[config.mk]
export PLATFORM = asap7
export DESIGN_NAME = golden_nonce_arbiter
export DESIGN_NICKNAME = d
export VERILOG_FILES = /design/src/rtl/golden_nonce_arbiter.sv
export SDC_FILE = /design/constraint.sdc
export NUM_CORES = 1
export LEC_CHECK = 0
export BUFFER_PORTS_ARGS = -buffer_cell BUFx2_ASAP7_75t_R
export CORE_UTILIZATION = 59
export CORNER = BC
export DETAILED_ROUTE_END_ITERATION = 12
export GPL_TIMING_DRIVEN = 0
export PLACE_DENSITY_LB_ADDON = 0.05
export SLEW_MARGIN = 20
export SYNTH_ARGS = -nofsm -noshare
export SYNTH_HDL_FRONTEND = slang
export SYNTH_SLANG_ARGS = --single-unit
[constraint.sdc]
# times in ps, capacitances in fF
create_clock -name clk_i -period 570 [get_ports clk_i]
set_clock_uncertainty 15 [all_clocks]
set_input_delay 57 -clock clk_i [delete_from_list [all_inputs] [get_ports clk_i]]
set_output_delay 57 -clock clk_i [all_outputs]
set_load 0.5 [all_outputs]
[src/rtl/golden_nonce_arbiter.sv]
// golden_nonce_arbiter
// Gathers golden-nonce strobes from the hashing cores into one-deep per-core
// holding registers and hands them, round-robin, one at a time to the shared
// serial transmitter over a send/busy handshake.
//
// state       | meaning
// ------------+---------------------------------------------------------
// S_IDLE      | transmitter free; grant the next pending core if any
// S_WAIT_BUSY | word offered, waiting for tx_busy (abandoned on timeout)
// S_WAIT_IDLE | transmitter busy with our word, waiting for it to finish

module golden_nonce_arbiter #(
   parameter int NUM_CORES    = 4,
   parameter int BUSY_TIMEOUT = 8
) (
   input  logic                     clk_i,
   input  logic                     reset_i,
   input  logic [NUM_CORES-1:0]     core_golden_i,
   input  logic [32*NUM_CORES-1:0]  core_nonce_i,
   input  logic                     new_work_i,
   input  logic                     clear_overflow_i,
   input  logic                     tx_busy_i,
   output logic                     tx_send_o,
   output logic [31:0]              tx_word_o,
   output logic [NUM_CORES-1:0]     pending_o,
   output logic [NUM_CORES-1:0]     overflow_o,
   output logic [15:0]              sent_count_o
);

   localparam int PTR_W = (NUM_CORES > 1) ? $clog2(NUM_CORES) : 1;
   localparam logic [7:0] TIMER_LAST = 8'(BUSY_TIMEOUT - 1);

   typedef enum logic [1:0] {
      S_IDLE      = 2'd0,
      S_WAIT_BUSY = 2'd1,
      S_WAIT_IDLE = 2'd2
   } state_t;

   state_t               state_q;
   logic [PTR_W-1:0]     rr_ptr_q;
   logic [7:0]           timer_q;
   logic                 tx_send_q;
   logic [31:0]          tx_word_q;
   logic [15:0]          sent_count_q;

   logic [NUM_CORES-1:0] pending_q, pending_d;
   logic [NUM_CORES-1:0] overflow_q, overflow_d;
   logic [31:0]          hold_q [NUM_CORES];
   logic [31:0]          hold_d [NUM_CORES];

   logic                 hi_found, lo_found, grant_found, grant_fire;
   logic [PTR_W-1:0]     hi_idx, lo_idx, grant_idx, rr_next;

   // Round-robin search: lowest pending index at or above rr_ptr, else the
   // lowest pending index overall (which then necessarily lies below rr_ptr).
   always_comb begin
      hi_found = 1'b0;
      lo_found = 1'b0;
      hi_idx   = '0;
      lo_idx   = '0;
      for (int i = NUM_CORES - 1; i >= 0; i--) begin
         if (pending_q[i]) begin
            lo_found = 1'b1;
            lo_idx   = PTR_W'(i);
            if (PTR_W'(i) >= rr_ptr_q) begin
               hi_found = 1'b1;
               hi_idx   = PTR_W'(i);
            end
         end
      end
      grant_found = hi_found | lo_found;
      grant_idx   = hi_found ? hi_idx : lo_idx;
      rr_next     = (grant_idx == PTR_W'(NUM_CORES - 1)) ? '0 : grant_idx + PTR_W'(1);
      grant_fire  = (state_q == S_IDLE) && grant_found && !new_work_i;
   end

   // Holding registers: a grant frees its slot in time for a same-edge strobe;
   // new_work flushes everything, including a strobe arriving with it.
   always_comb begin
      pending_d  = pending_q;
      overflow_d = overflow_q & ~{NUM_CORES{clear_overflow_i}};
      hold_d     = hold_q;
      for (int i = 0; i < NUM_CORES; i++) begin
         if (new_work_i) begin
            pending_d[i] = 1'b0;
         end else begin
            if (grant_fire && (grant_idx == PTR_W'(i))) begin
               pending_d[i] = 1'b0;
            end
            if (core_golden_i[i]) begin
               if (!pending_d[i]) begin
                  hold_d[i]    = core_nonce_i[32*i +: 32];
                  pending_d[i] = 1'b1;
               end else begin
                  overflow_d[i] = 1'b1;
               end
            end
         end
      end
   end

   // Register the per-core holding state.
   always_ff @(posedge clk_i or posedge reset_i) begin
      if (reset_i) begin
         pending_q  <= '0;
         overflow_q <= '0;
         for (int i = 0; i < NUM_CORES; i++) begin
            hold_q[i] <= '0;
         end
      end else begin
         pending_q  <= pending_d;
         overflow_q <= overflow_d;
         hold_q     <= hold_d;
      end
   end

   // Transmit handshake FSM with registered tx outputs.
   always_ff @(posedge clk_i or posedge reset_i) begin
      if (reset_i) begin
         state_q      <= S_IDLE;
         rr_ptr_q     <= '0;
         timer_q      <= '0;
         tx_send_q    <= 1'b0;
         tx_word_q    <= '0;
         sent_count_q <= '0;
      end else begin
         case (state_q)
            S_IDLE: begin
               tx_send_q <= 1'b0;
               if (grant_fire) begin
                  tx_word_q    <= hold_q[grant_idx];
                  tx_send_q    <= 1'b1;
                  sent_count_q <= sent_count_q + 16'd1;
                  timer_q      <= '0;
                  rr_ptr_q     <= rr_next;
                  state_q      <= S_WAIT_BUSY;
               end
            end
            S_WAIT_BUSY: begin
               tx_send_q <= 1'b0;
               if (tx_busy_i) begin
                  state_q <= S_WAIT_IDLE;
               end else if (timer_q == TIMER_LAST) begin
                  state_q <= S_IDLE;
               end else begin
                  timer_q <= timer_q + 8'd1;
               end
            end
            S_WAIT_IDLE: begin
               tx_send_q <= 1'b0;
               if (!tx_busy_i) begin
                  state_q <= S_IDLE;
               end
            end
            default: begin
               tx_send_q <= 1'b0;
               state_q   <= S_IDLE;
            end
         endcase
      end
   end

   assign tx_send_o    = tx_send_q;
   assign tx_word_o    = tx_word_q;
   assign pending_o    = pending_q;
   assign overflow_o   = overflow_q;
   assign sent_count_o = sent_count_q;

endmodule
# Word-level counts from Yosys, hierarchy flattened
# Index checks and enable logic that the tools add are counted.
[totals]
register_bits = 197
input_bits = 137
output_inout_bits = 57
elab_cells = 120
[op_classes]
addsub = 3
order_cmp = 4
n_eq_ne = 11
mux = 64
bitwise = 9
n_reduce_logical = 17
[ops]
columns = ["cell", "n"]
rows = [
  ["$bmux W32 S2", 1],
  ["$mux W32", 2],
  ["$mux W1", 40],
  ["$mux W2", 16],
  ["$mux W8", 3],
  ["$add A16 B1 Y16 const B", 1],
  ["$pmux W8 S2", 1],
  ["$reduce_and A3 Y1", 5],
  ["$add A8 B1 Y8 const B", 1],
  ["$eq A8 B3 Y1 const B", 1],
  ["$ne A2 B2 Y1 const B", 4],
  ["$eq A2 B2 Y1 const B", 3],
  ["$logic_and A1 B1 Y1", 6],
  ["$pmux W2 S3", 1],
  ["$not A1 Y1", 5],
  ["$and A4 B4 Y4", 1],
  ["$eq A2 B1 Y1 const B", 2],
  ["$ge A1 B2 Y1 const A", 2],
  ["$logic_not A2 Y1", 2],
  ["$not A4 Y4", 1],
  ["$reduce_and A4 Y1", 1],
  ["$ge A3 B3 Y1 const B", 1],
  ["$ne A3 B3 Y1 const B", 1],
  ["$not A2 Y3", 1],
  ["other kinds (6)", 6],
]

# Logic depth before layout (Yosys ltp)
# Gate-level depths: netlist (run 1).
[logic_depth]
depth_word = 16
depth_mapped = 9
mapped_depth_nobuf = 6

# Worst setup path after synthesis (run 1)
# OpenSTA, ideal clock, no wires.
[synth_path]
kind = "input-to-reg"
startpoint = "input new_work_i"
endpoint = "register hold_q[32] (netlist bit)"
setup_ps = 14.7
t_arrival_ps = 215.6
required_time_ps = 540.3
slack_ps = 324.7
stages = 7
path_buffers = 3
cell_sequence = "BUFx2 > OR3x1 > BUFx3 > AOI221x1 > AND4x1 > BUFx3 > OA22x2"
[synth_via]
elab_chain_len = 7
word_cells_on_any_way = 8
classes_between = "2 x mux; 2 x bitwise; 4 x reduce/logical"
[synth_lines]
columns = ["item", "line_no", "text"]
rows = [
  ["start: declaration", "20", "input logic new_work_i,"],
  ["$logic_not A1 Y1", "74", "grant_fire = (state_q == S_IDLE) && grant_found && !new_work_i;"],
  ["$logic_and A1 B1 Y1", "74", ""],
  ["$logic_and A1 B1 Y1", "87", "if (grant_fire && (grant_idx == PTR_W'(i))) begin"],
  ["$mux W1", "87", ""],
  ["$mux W1", "84", "if (new_work_i) begin"],
  ["$not A1 Y1 (no line)", "-", ""],
  ["$reduce_and A3 Y1 (no line) *", "-", ""],
  ["end signal: assignment", "113", "hold_q <= hold_d;"],
  ["end: declaration", "48", "logic [31:0] hold_q [NUM_CORES];"],
]
# Mark *: on every way between the ends. The rest lies on a longest branch, timed or not. The select of a mux whose other input is x is not followed.
# A chain may end at the register's enable or synchronous reset.

# Worst setup path after layout (run 1)
[layout_path]
startpoint = "register pending_q[3] (netlist: pending_o[3])"
endpoint = "output pending_o[3]"
[layout_lines]
columns = ["item", "line_no", "text"]
rows = [
  ["start: declaration", "46", "logic [NUM_CORES-1:0] pending_q, pending_d;"],
  ["start signal: assignment", "111", "pending_q <= pending_d;"],
  ["end: declaration", "25", "output logic [NUM_CORES-1:0] pending_o,"],
]
# No word-level cell between the ends.

==> results of run 1 <==
[worst register-to-register path: cells and delay by family, from the launching register on]
family	cells	stage delay, ps
simple gates	2	54
flops	1	60
compound gates	3	74
buf+inv	3	78
[cell usage after synthesis (2+ instances only)]
cell type      n  area [sq um]
AO221x1       34          4.96
XNOR2x2       11          1.76
AOI21x1        2         0.233
AO211x2       17          3.97
BUFx6f         7          1.02
INVx1        130          5.69
INVx2          5         0.292
OR5x1          4         0.467
AOI22x1       16          2.33
OA221x2       32          7.46
NOR3x1         2         0.321
OA211x2       33          3.85
AND3x1        20          1.75
AO21x1        96          8.40
NOR2x1         8         0.700
AND2x2        55          4.81
OA31x2         3         0.656
NAND2x1      183          16.0
OR3x1         11         0.962
OA22x2        64          9.33
BUFx3         27          2.36
OR4x1         68          6.94
OAI22x1        2         0.292
DFFASRHQNx1  197          74.7
XNOR2x1        2         0.350
AO32x1         3         0.350
NAND3x1       15          2.41
OA21x2        14          1.43
BUFx2        104          7.58
AOI221x1      19          3.88
AO31x2        15          3.50
AND4x1        36          3.67
OAI21x1       32          3.73
OR2x2         71          6.21
[layout by cell type, fill, tap and decap left out, types with 3 or more instances in the layout]
cell type,instances
OAI21x1,32
INVx1,129
INVx5,3
BUFx12,3
OA31x2,3
XNOR2x2,11
OR5x1,4
INVx4,5
NAND3x1,15
OR2x2,71
AND4x1,36
AO221x1,34
NOR2x1,8
INVx2,5
OA21x2,14
NAND2x1,183
AOI221x1,19
BUFx2,431
BUFx16f,4
AO211x2,17
AOI22x1,16
BUFx3,27
OR4x1,68
BUFx6f,7
OA221x2,32
OA211x2,33
OA22x2,64
AO21x1,96
AND3x1,20
OR3x1,11
BUFx10,16
DFFASRHQNx1,197
TIEHIx1,197
AO32x1,3
AO31x2,15
AND2x2,55
[path summary, 6_finish.rpt]
| check | end | depth (start not counted) | slack, ps |
|---|---|---|---|
| worst min register to register | sent_count_o[12]$_DFFE_PP0P_ | 2 | 31 |
| worst min-delay path | hold_q[38]$_DFFE_PP0P_ | 3 | 3 |
| worst max-delay path | pending_o[3] | 5 | 234 |
| worst max register to register | overflow_o[2]$_DFF_PP0_ | 8 | 273 |
| min in group asynchronous | timer_q[6]$_DFFE_PP0P_ | 4 | 12 |
| max in group asynchronous | hold_q[93]$_DFFE_PP0P_ | 6 | 417 |
[logic make-up after synthesis]
group,count (synthesis)
buf+inv,273
flops,197
other cells,1
compound gates,383
simple gates,474
xor+xnor,14
[power by group]
group / internal, mW / switching (mW)
clock: 0.216 / 0.210
sequential: 0.697 / 0.166
combinational: 0.523 / 0.557
[final cells by class]
type	instances	area (sq um)	share of cell area, %
Sequential cell	197	74.7	31.6
Buffer	138	11.0	4.65
Tap cell	132	3.85	1.63
Inverter	135	6.01	2.55
Multi-Input combinational cell	871	101	42.9
Clock buffer	20	4.07	1.72
Clock inverter	11	1.49	0.630
Timing Repair Buffer	331	25.1	10.6
Tie cell	197	8.62	3.65
[state kept, by name (all words and copies together), names as in the netlist]
signal,count
overflow_o,4
tx_send_o,1
timer_q,8
rr_ptr_q,2
tx_word_o,32
pending_o,4
sent_count_o,16
state_q,2
hold_q,128
[metal layers]
metal	GRT usage [%]	share of wire (%)	vias up
M1	-	-	5632
M2	35.4	33	8451
M3	31.3	50	1370
M4	4.41	14	178
M5	3.50	3.3	4
M6	0	0.058	2
M7	0	0	-
[per-stage QoR]
stage	total power, mW	setup WS, ps	util (%)	instance area [sq um]
4_1_cts	2.35	238	73.1	235
3_5_place_dp	1.91	287	68.6	220
3_3_place_gp	1.91	6.87	68.2	219
2_1_floorplan	1.69	126	-	201
5_1_grt	2.42	227	73.4	236
6_report	2.37	234	73.4	236
==> impl_metrics.py, run 1 <==
metrics = {
    "status": {
        "outcome": "finished, final reports clean",
    },
    "critical_path": {
        "required_ps": 498,
        "cp.arrival_ps": 264,
        "crit_chain": "BUFx2 -> INVx2 -> BUFx2 -> BUFx2 -> BUFx2",
        "cp_top_family": "buffers and inverters",
        "cp-start-kind": "flop",
        "worst-path-buf-inv": 5,
        "crit_fanout": 10,
        "critPathMostFrequentCell": "BUFx2",
        "crit_start": "pending_o[3]$_DFF_PP0_",
        "r2r-start": "pending_o[0]$_DFF_PP0_",
        "slowest_stage": "DFFASRHQNx1",
        "path_class": "reg -> out",
        "cpPeakStageDelay_ps": 51,
        "end_kind": "output pin",
    },
    "cts": {
        "cts.sinks": 197,
        "cts_buffer_depth": 2,
        "clk_transition_reported_paths_ps": 15,
        "cts-root-buf": "BUFx4",
        "ctsResizeCount": 0,
        "postCtsSetupRepairBufs": 0,
        "worstSkewPairLatency_ps": 69,
        "cts_tree": "built",
        "htree_levels": 4,
        "postCtsHoldBufs": 123,
        "numCtsBuffers": 17,
    },
    "floorplanning": {
        "row_count": 66,
        "die_x_um": 20.1,
        "io_pins": 194,
        "die_h_um": 20.1,
        "core_sq_um": 321,
        "die_area_sq_um": 403,
        "start_util_pct": 60.0,
    },
    "timing": {
        "rsz0062_at_grt": "false",
        "period_needed_ps": 336,
        "setup-tns-final_ps": 0,
        "setup_viol": 0,
        "slew_violations": 0,
        "fmax_mhz": 2970,
        "tightest_slew_ps": 86.2,
        "fin_worst_hold_slack_ps": 2.96,
        "slew_headroom_pct": 73.1,
        "post-route-period-util_pct": 59.0,
        "hold_violations": 0,
    },
    "finish": {
        "final_nets": 2025,
        "drive_above_1_share_pct": 43.3,
        "syn_to_final_growth_pct": 22.4,
        "fillers": 1683,
        "layout.cells.non_filler": 2032,
        "num_antenna_cells": 0,
    },
    "global_routing": {
        "grt_overflow": 0,
        "grt_usage_pct": 15.3,
        "grt_start_max_net_pins": 48,
        "grt_pass1_wl_mm": 7.67,
        "grt_pass1_vias": 14048,
    },
    "placed_design": {
        "gp_congestion": 0.623,
        "dp_cells": 1865,
        "post-dp-hpwl_mm": 3.92,
        "portBuffers": 191,
    },
    "synth": {
        "synth.avg_cell_area_sq_um": 0.144,
        "synth_compound_area_share_pct": 28.3,
        "synthSimpleGateAreaFrac_pct": 23.0,
        "synth_fa_ha_area_share_pct": 0,
        "synthXorXnorAreaFrac_pct": 1.18,
        "synth_seq_cells": 197,
        "syn_area_sq_um": 193,
        "netlist_instances": 1342,
        "ys_warn_count": 1,
        "synthArstFlopShare_pct": 100,
        "synth_comb_area_leader": "compound AO/OA/AOI/OAI gates",
        "synth-seq-area-share_pct": 38.7,
        "synth_cell_types": 38,
        "ys.flop_type": "DFFASRHQNx1",
    },
    "route": {
        "dr_wl_m4_um": 704,
        "wire_per_inst_um": 2.55,
        "wirelength_mm": 5.19,
        "vias": 15637,
        "drcViolationCount": 0,
        "wl_m2_mm": 1.72,
        "final_antenna_net_count": 0,
        "firstDrtPassIters": 4,
        "wl_m3_mm": 2.59,
        "drt_first_iter_violations": 578,
        "vias_per_cell": 7.70,
    },
    "power": {
        "ir_worst_vdd_mv": 3.73,
        "p_per_area_nw_per_um2": 10000,
        "p_leak_nw": 120,
    },
    "run": {
        "max-cap-violations": 0,
    },
    "min_path": {
        "min_path_type": "in -> reg",
        "hold_path.startpoint": "core_nonce_i[70]",
    },
}
Power figures use the tool's default switching activity.
==> run 2: changes to the inputs <==
==> constraint.sdc (replaced) <==
# times in ps, capacitances in fF
create_clock -name clk_i -period 310 [get_ports clk_i]
set_clock_uncertainty 15 [all_clocks]
set_input_delay 31 -clock clk_i [delete_from_list [all_inputs] [get_ports clk_i]]
set_output_delay 31 -clock clk_i [all_outputs]
set_load 0.5 [all_outputs]
==> run 2 against run 1 <==
Compared with the run above: combinational power grew 98%; sequential power grew 84%; design area grew 8.4%; setup slack lost 230 ps; count of clock-buffer cells in the layout shrank 3; total power grew 90%; global-route usage grew 1.3 points; critical endpoint is now hold_q[37]$_DFFE_PP0P_; largest power group unchanged.
==> impl_metrics.py, run 2 (synthesized netlist as in run 1, its figures left out) <==
metrics = {
    "status": {
        "outcome": "finished, final reports clean",
    },
    "timing": {
        "post-route-period-util_pct": 97.8,
        "slew_violations": 0,
        "setup-tns-final_ps": 0,
        "slew_headroom_pct": 51.3,
        "period_needed_ps": 303,
        "setup_slack_ps": 6.78,
        "setup_viol": 0,
        "tightest_slew_ps": 156,
        "fmax_mhz": 3300,
        "hold_violations": 0,
        "rsz0062_at_grt": "false",
    },
    "floorplanning": {
        "die_h_um": 20.1,
        "start_util_pct": 60.0,
        "row_count": 66,
        "die_x_um": 20.1,
        "die_area_sq_um": 403,
        "io_pins": 194,
        "core_sq_um": 321,
    },
    "cts": {
        "postCtsSetupRepairBufs": 0,
        "cts-root-buf": "BUFx4",
        "clk_transition_reported_paths_ps": 18,
        "worstSkewPairLatency_ps": 68,
        "numCtsBuffers": 17,
        "ctsResizeCount": 0,
        "cts_tree": "built",
        "cts.sinks": 197,
        "cts_buffer_depth": 2,
        "htree_levels": 4,
    },
    "critical_path": {
        "path_class": "reg -> reg",
        "slowest_stage": "DFFASRHQNx1",
        "cpPeakStageDelay_ps": 61,
        "end_kind": "flop",
        "cp-start-kind": "flop",
        "cp.arrival_ps": 339,
        "crit_chain": "AND4x1 -> OR3x1 -> BUFx3 -> AOI221x1 -> AND4x1 -> BUFx3 -> OA22x2 -> BUFx2",
        "required_ps": 346,
        "crit_fanout": 10,
    },
    "finish": {
        "fin_area_sq_um": 256,
        "final_cell_mix": "BUFx2, DFFASRHQNx1, TIEHIx1",
        "final_common_cell": "BUFx2",
        "syn_to_final_growth_pct": 32.6,
        "seq_area_sq_um": 74.7,
        "largest_register_ffs": 128,
        "largest-register": "hold_q",
        "num_antenna_cells": 0,
        "drive_above_1_share_pct": 50.4,
        "final_nets": 2297,
        "fillers": 1439,
        "multi_input_area_sq_um": 101,
    },
    "global_routing": {
        "grt_usage_pct": 16.5,
        "grt_overflow": 0,
        "grt_pass1_wl_mm": 8.38,
        "grt_start_max_net_pins": 70,
        "grt_pass1_vias": 15535,
    },
    "route": {
        "vias_per_cell": 7.48,
        "firstDrtPassIters": 6,
        "drt_first_iter_violations": 558,
        "final_antenna_net_count": 0,
        "wire_per_inst_um": 2.45,
        "wirelength_mm": 5.65,
        "drcViolationCount": 0,
        "vias": 17232,
    },
    "power": {
        "clockPowerShare_pct": 17.1,
        "p_leak_nw": 132,
        "switching_share_pct": 40.0,
        "intPower_mw": 2.70,
        "combPwrFrac_pct": 47.7,
        "p_per_area_nw_per_um2": 17600,
        "pwr-share-seq_pct": 35.3,
        "ir_worst_vdd_mv": 6.34,
        "switching_power_mw": 1.80,
    },
    "min_path": {
        "min_path_type": "in -> reg",
    },
    "placed_design": {
        "pre_cts_ws_ps": 31.2,
        "place_area_sq_um": 220,
        "gp_congestion": 0.630,
        "post-dp-hpwl_mm": 3.83,
        "portBuffers": 191,
    },
    "run": {
        "max-cap-violations": 0,
    },
}
[run 2: cell count changes in the layout (fill, tap and decap cells not counted), sizes merged]
| cell | previous run | this run |
|---|---|---|
| BUF | 489 | 758 |
| INV | 144 | 145 |
| CKINVDC | 2 | 5 |
[run 2: cell type report]
type	count	area share [%]
plain buffers	137	4.26
multi-input cells	871	39.6
clock buffers	17	1.32
well taps	132	1.51
tie cells	197	3.37
repair buffers	604	17.4
flip-flops and latches	197	29.2
clock inverters	15	1.01
inverters	135	2.36
[run 2: routing by layer]
metal	GRT usage [%]	vias to the layer above	wire, um	part of all wire [%]
M6	0	2	4	0.071
M7	0.111	-	3	0.053
M2	37.3	9221	1760	31
M1	-	6178	-	-
M4	4.74	175	819	14
M5	3.64	4	187	3.3
M3	34.9	1652	2880	51
[run 2: worst max-delay path, delay by kind of cell (launching register included)]
kind                   cells  cell delay, ps
DFF                        1              61
and+or+nand+nor            3              90
buffers and inverters      3              62
AOI/OAI and AO/OA          2              53
[run 2: final timing paths]
kind,start,end,slack (ps),depth (start not counted)
min in group asynchronous,reset_i,hold_q[108]$_DFFE_PP0P_,10,6
max,pending_o[0]$_DFF_PP0_,hold_q[37]$_DFFE_PP0P_,7,8
min,core_golden_i[3],pending_o[3]$_DFF_PP0_,2,4
max in group asynchronous,reset_i,hold_q[112]$_DFFE_PP0P_,188,7
min reg2reg,sent_count_o[12]$_DFFE_PP0P_,sent_count_o[12]$_DFFE_PP0P_,32,2
max reg2reg,pending_o[0]$_DFF_PP0_,hold_q[37]$_DFFE_PP0P_,7,8
[run 2: power by group through the flow]
stage	registers [mW]	logic, mW	clock network, mW
floorplan	1.55	1.55	0
global placement	1.60	1.89	0
detailed placement	1.60	1.91	0
CTS	1.58	2.09	0.766
global route	1.60	2.21	0.793
finish	1.59	2.14	0.767
[run 2: through the flow]
stage | total power, mW | util (%) | instances | hold WS, ps
2_1_floorplan | 3.10 | - | 1538 | 10.1
3_3_place_gp | 3.49 | 68.2 | 1861 | 25.2
3_5_place_dp | 3.51 | 68.4 | 1863 | 25.3
4_1_cts | 4.43 | 78.9 | 2275 | -3.89
5_1_grt | 4.60 | 79.6 | 2305 | 0.777
6_report | 4.50 | 79.6 | 2305 | 2.03
[run 2: timing repair]
item	4_1_cts	5_1_grt
setup endpoints to repair	0	1
hold endpoints to repair	202	31
hold buffers	380	31
==> run 3: changes to the inputs <==
--- a/config.mk
+++ b/config.mk
@@ -10,7 +10,7 @@
 export CORNER = BC
 export DETAILED_ROUTE_END_ITERATION = 12
 export GPL_TIMING_DRIVEN = 0
-export PLACE_DENSITY_LB_ADDON = 0.05
+export PLACE_DENSITY = 0.83
 export SLEW_MARGIN = 20
 export SYNTH_ARGS = -nofsm -noshare
 export SYNTH_HDL_FRONTEND = slang
==> run 3 against run 2 <==
Compared with the run above: total power grew 0.66%; critical path depth down 4; routed wire length grew 4.0%; register-to-register slack improved by 7 ps; worst hold slack got worse by 0.73 ps; critical path type is now reg -> out; largest cell class unchanged.
==> impl_metrics.py, run 3 (synthesized netlist as in run 1, its figures left out) <==
metrics = {
    "critical_path": {
        "required_ps": 264,
        "worst_r2r_endpoint": "hold_q[73]$_DFFE_PP0P_",
        "crit_fanout": 19,
        "cp.arrival_ps": 256,
        "rrSetupSlack_ps": 13,
        "endpoint": "pending_o[3]",
        "ff2ff_path_depth": 9,
        "cp-start-kind": "flop",
        "path_class": "reg -> out",
        "end_kind": "output pin",
        "r2r-start": "pending_o[1]$_DFF_PP0_",
        "crit_start": "pending_o[3]$_DFF_PP0_",
    },
    "route": {
        "wirelength_mm": 5.88,
        "dr_wl_m4_um": 900,
        "vias": 17568,
        "final_antenna_net_count": 0,
        "drt_first_iter_violations": 587,
        "wl_m2_mm": 1.69,
        "drcViolationCount": 0,
        "wire_per_inst_um": 2.55,
        "firstDrtPassIters": 4,
        "wl_m3_mm": 2.96,
        "vias_per_cell": 7.63,
    },
    "cts": {
        "cts_tree": "built",
        "clk_transition_reported_paths_ps": 17,
        "worstSkewPairLatency_ps": 68,
        "cts_buffer_depth": 2,
        "cts-root-buf": "BUFx4",
        "numCtsBuffers": 17,
        "htree_levels": 4,
        "ctsResizeCount": 0,
        "cts.sinks": 197,
    },
    "run": {
        "max-cap-violations": 0,
    },
    "finish": {
        "seq_area_sq_um": 74.7,
        "num_antenna_cells": 0,
        "post-route-util_pct": 79.7,
        "final_common_cell": "BUFx2",
        "syn_to_final_growth_pct": 32.8,
        "multi_input_area_sq_um": 101,
        "final_nets": 2295,
        "drive_above_1_share_pct": 50.4,
        "largest_register_ffs": 128,
        "fillers": 1330,
        "largest-register": "hold_q",
        "final_cell_mix": "BUFx2, DFFASRHQNx1, TIEHIx1",
    },
    "floorplanning": {
        "core_sq_um": 321,
        "die_area_sq_um": 403,
        "io_pins": 194,
        "start_util_pct": 60.0,
        "row_count": 66,
        "die_x_um": 20.1,
        "die_h_um": 20.1,
    },
    "timing": {
        "period_needed_ps": 302,
        "rsz0062_at_grt": "false",
        "slew_violations": 0,
        "slew_headroom_pct": 35.2,
        "fmax_mhz": 3310,
        "tightest_slew_ps": 207,
        "setup-tns-final_ps": 0,
        "post-route-period-util_pct": 97.4,
        "hold_violations": 0,
        "setup_viol": 0,
    },
    "global_routing": {
        "grt_pass1_vias": 15818,
        "grt_overflow": 0,
        "grt_start_max_net_pins": 71,
        "grt_usage_pct": 16.9,
        "grt_pass1_wl_mm": 8.58,
    },
    "placed_design": {
        "portBuffers": 191,
        "gp_congestion": 0.654,
        "post-dp-hpwl_mm": 3.87,
    },
    "status": {
        "outcome": "finished, final reports clean",
    },
    "power": {
        "ir_worst_vdd_mv": 7.49,
        "p_leak_nw": 132,
        "p_per_area_nw_per_um2": 17700,
    },
    "min_path": {
        "min_path_type": "in -> reg",
        "worstHoldPathCells": 4,
    },
}
run 3: worst min path at each step:
stage,startpoint,to
after floorplan,clear_overflow_i,overflow_o[2]$_DFF_PP0_
after global placement,clear_overflow_i,overflow_o[2]$_DFF_PP0_
after detailed placement,clear_overflow_i,overflow_o[2]$_DFF_PP0_
after CTS,core_nonce_i[81],hold_q[49]$_DFFE_PP0P_
after global routing,core_golden_i[3],hold_q[31]$_DFFE_PP0P_
final,core_golden_i[3],hold_q[30]$_DFFE_PP0P_
run 3: metrics by stage:
stage | cell area (sq um) | power [mW] | hold WS [ps] | setup WS, ps | cells
global placement | 219 | 3.49 | 25.3 | 5.17 | 1861
CTS | 254 | 4.43 | -3.29 | 2.06 | 2275
global route | 256 | 4.61 | 0.299 | 4.16 | 2303
detailed placement | 220 | 3.51 | 25.3 | 23.8 | 1863
floorplan | 201 | 3.10 | 10.1 | 68.4 | 1538
finish | 256 | 4.53 | 1.30 | 7.94 | 2303
run 3: cell type report:
type / instances / share of cell area, %
buffer: 137 / 4.25
clock buffer: 18 / 1.34
clock inverter: 14 / 1.16
inverter: 135 / 2.36
multi-input combinational: 871 / 39.5
sequential: 197 / 29.2
tap: 132 / 1.50
tie: 197 / 3.37
timing repair buffer: 602 / 17.3
run 3: repair_timing:
action / in CTS / in global routing
hold buffers: 380 / 26
endpoints found under the hold margin: 198 / 26
endpoints found under the setup margin: 0 / 31
setup buffers: 0 / 3
run 3: power by group:
| group | switching, mW | total [mW] | internal [mW] |
|---|---|---|---|
| clock network | 0.421 | 0.770 | 0.350 |
| registers | 0.317 | 1.60 | 1.28 |
| logic | 1.09 | 2.16 | 1.07 |
run 3: routing by layer:
metal | global-route usage, % | up-vias | part of all wire (%)
M2 | 36.0 | 9254 | 29
M6 | 0 | 0 | 0.034
M4 | 5.72 | 258 | 15
M1 | - | 6172 | -
M3 | 35.3 | 1878 | 50
M5 | 5.53 | 6 | 5.6
M7 | 0 | - | 0
run 3: worst max-delay path, cell delays in order (launching register included):
cell,delay (ps)
DFFASRHQNx1,52
BUFx2,31
INVx2,22
BUFx2,44
BUFx2,25
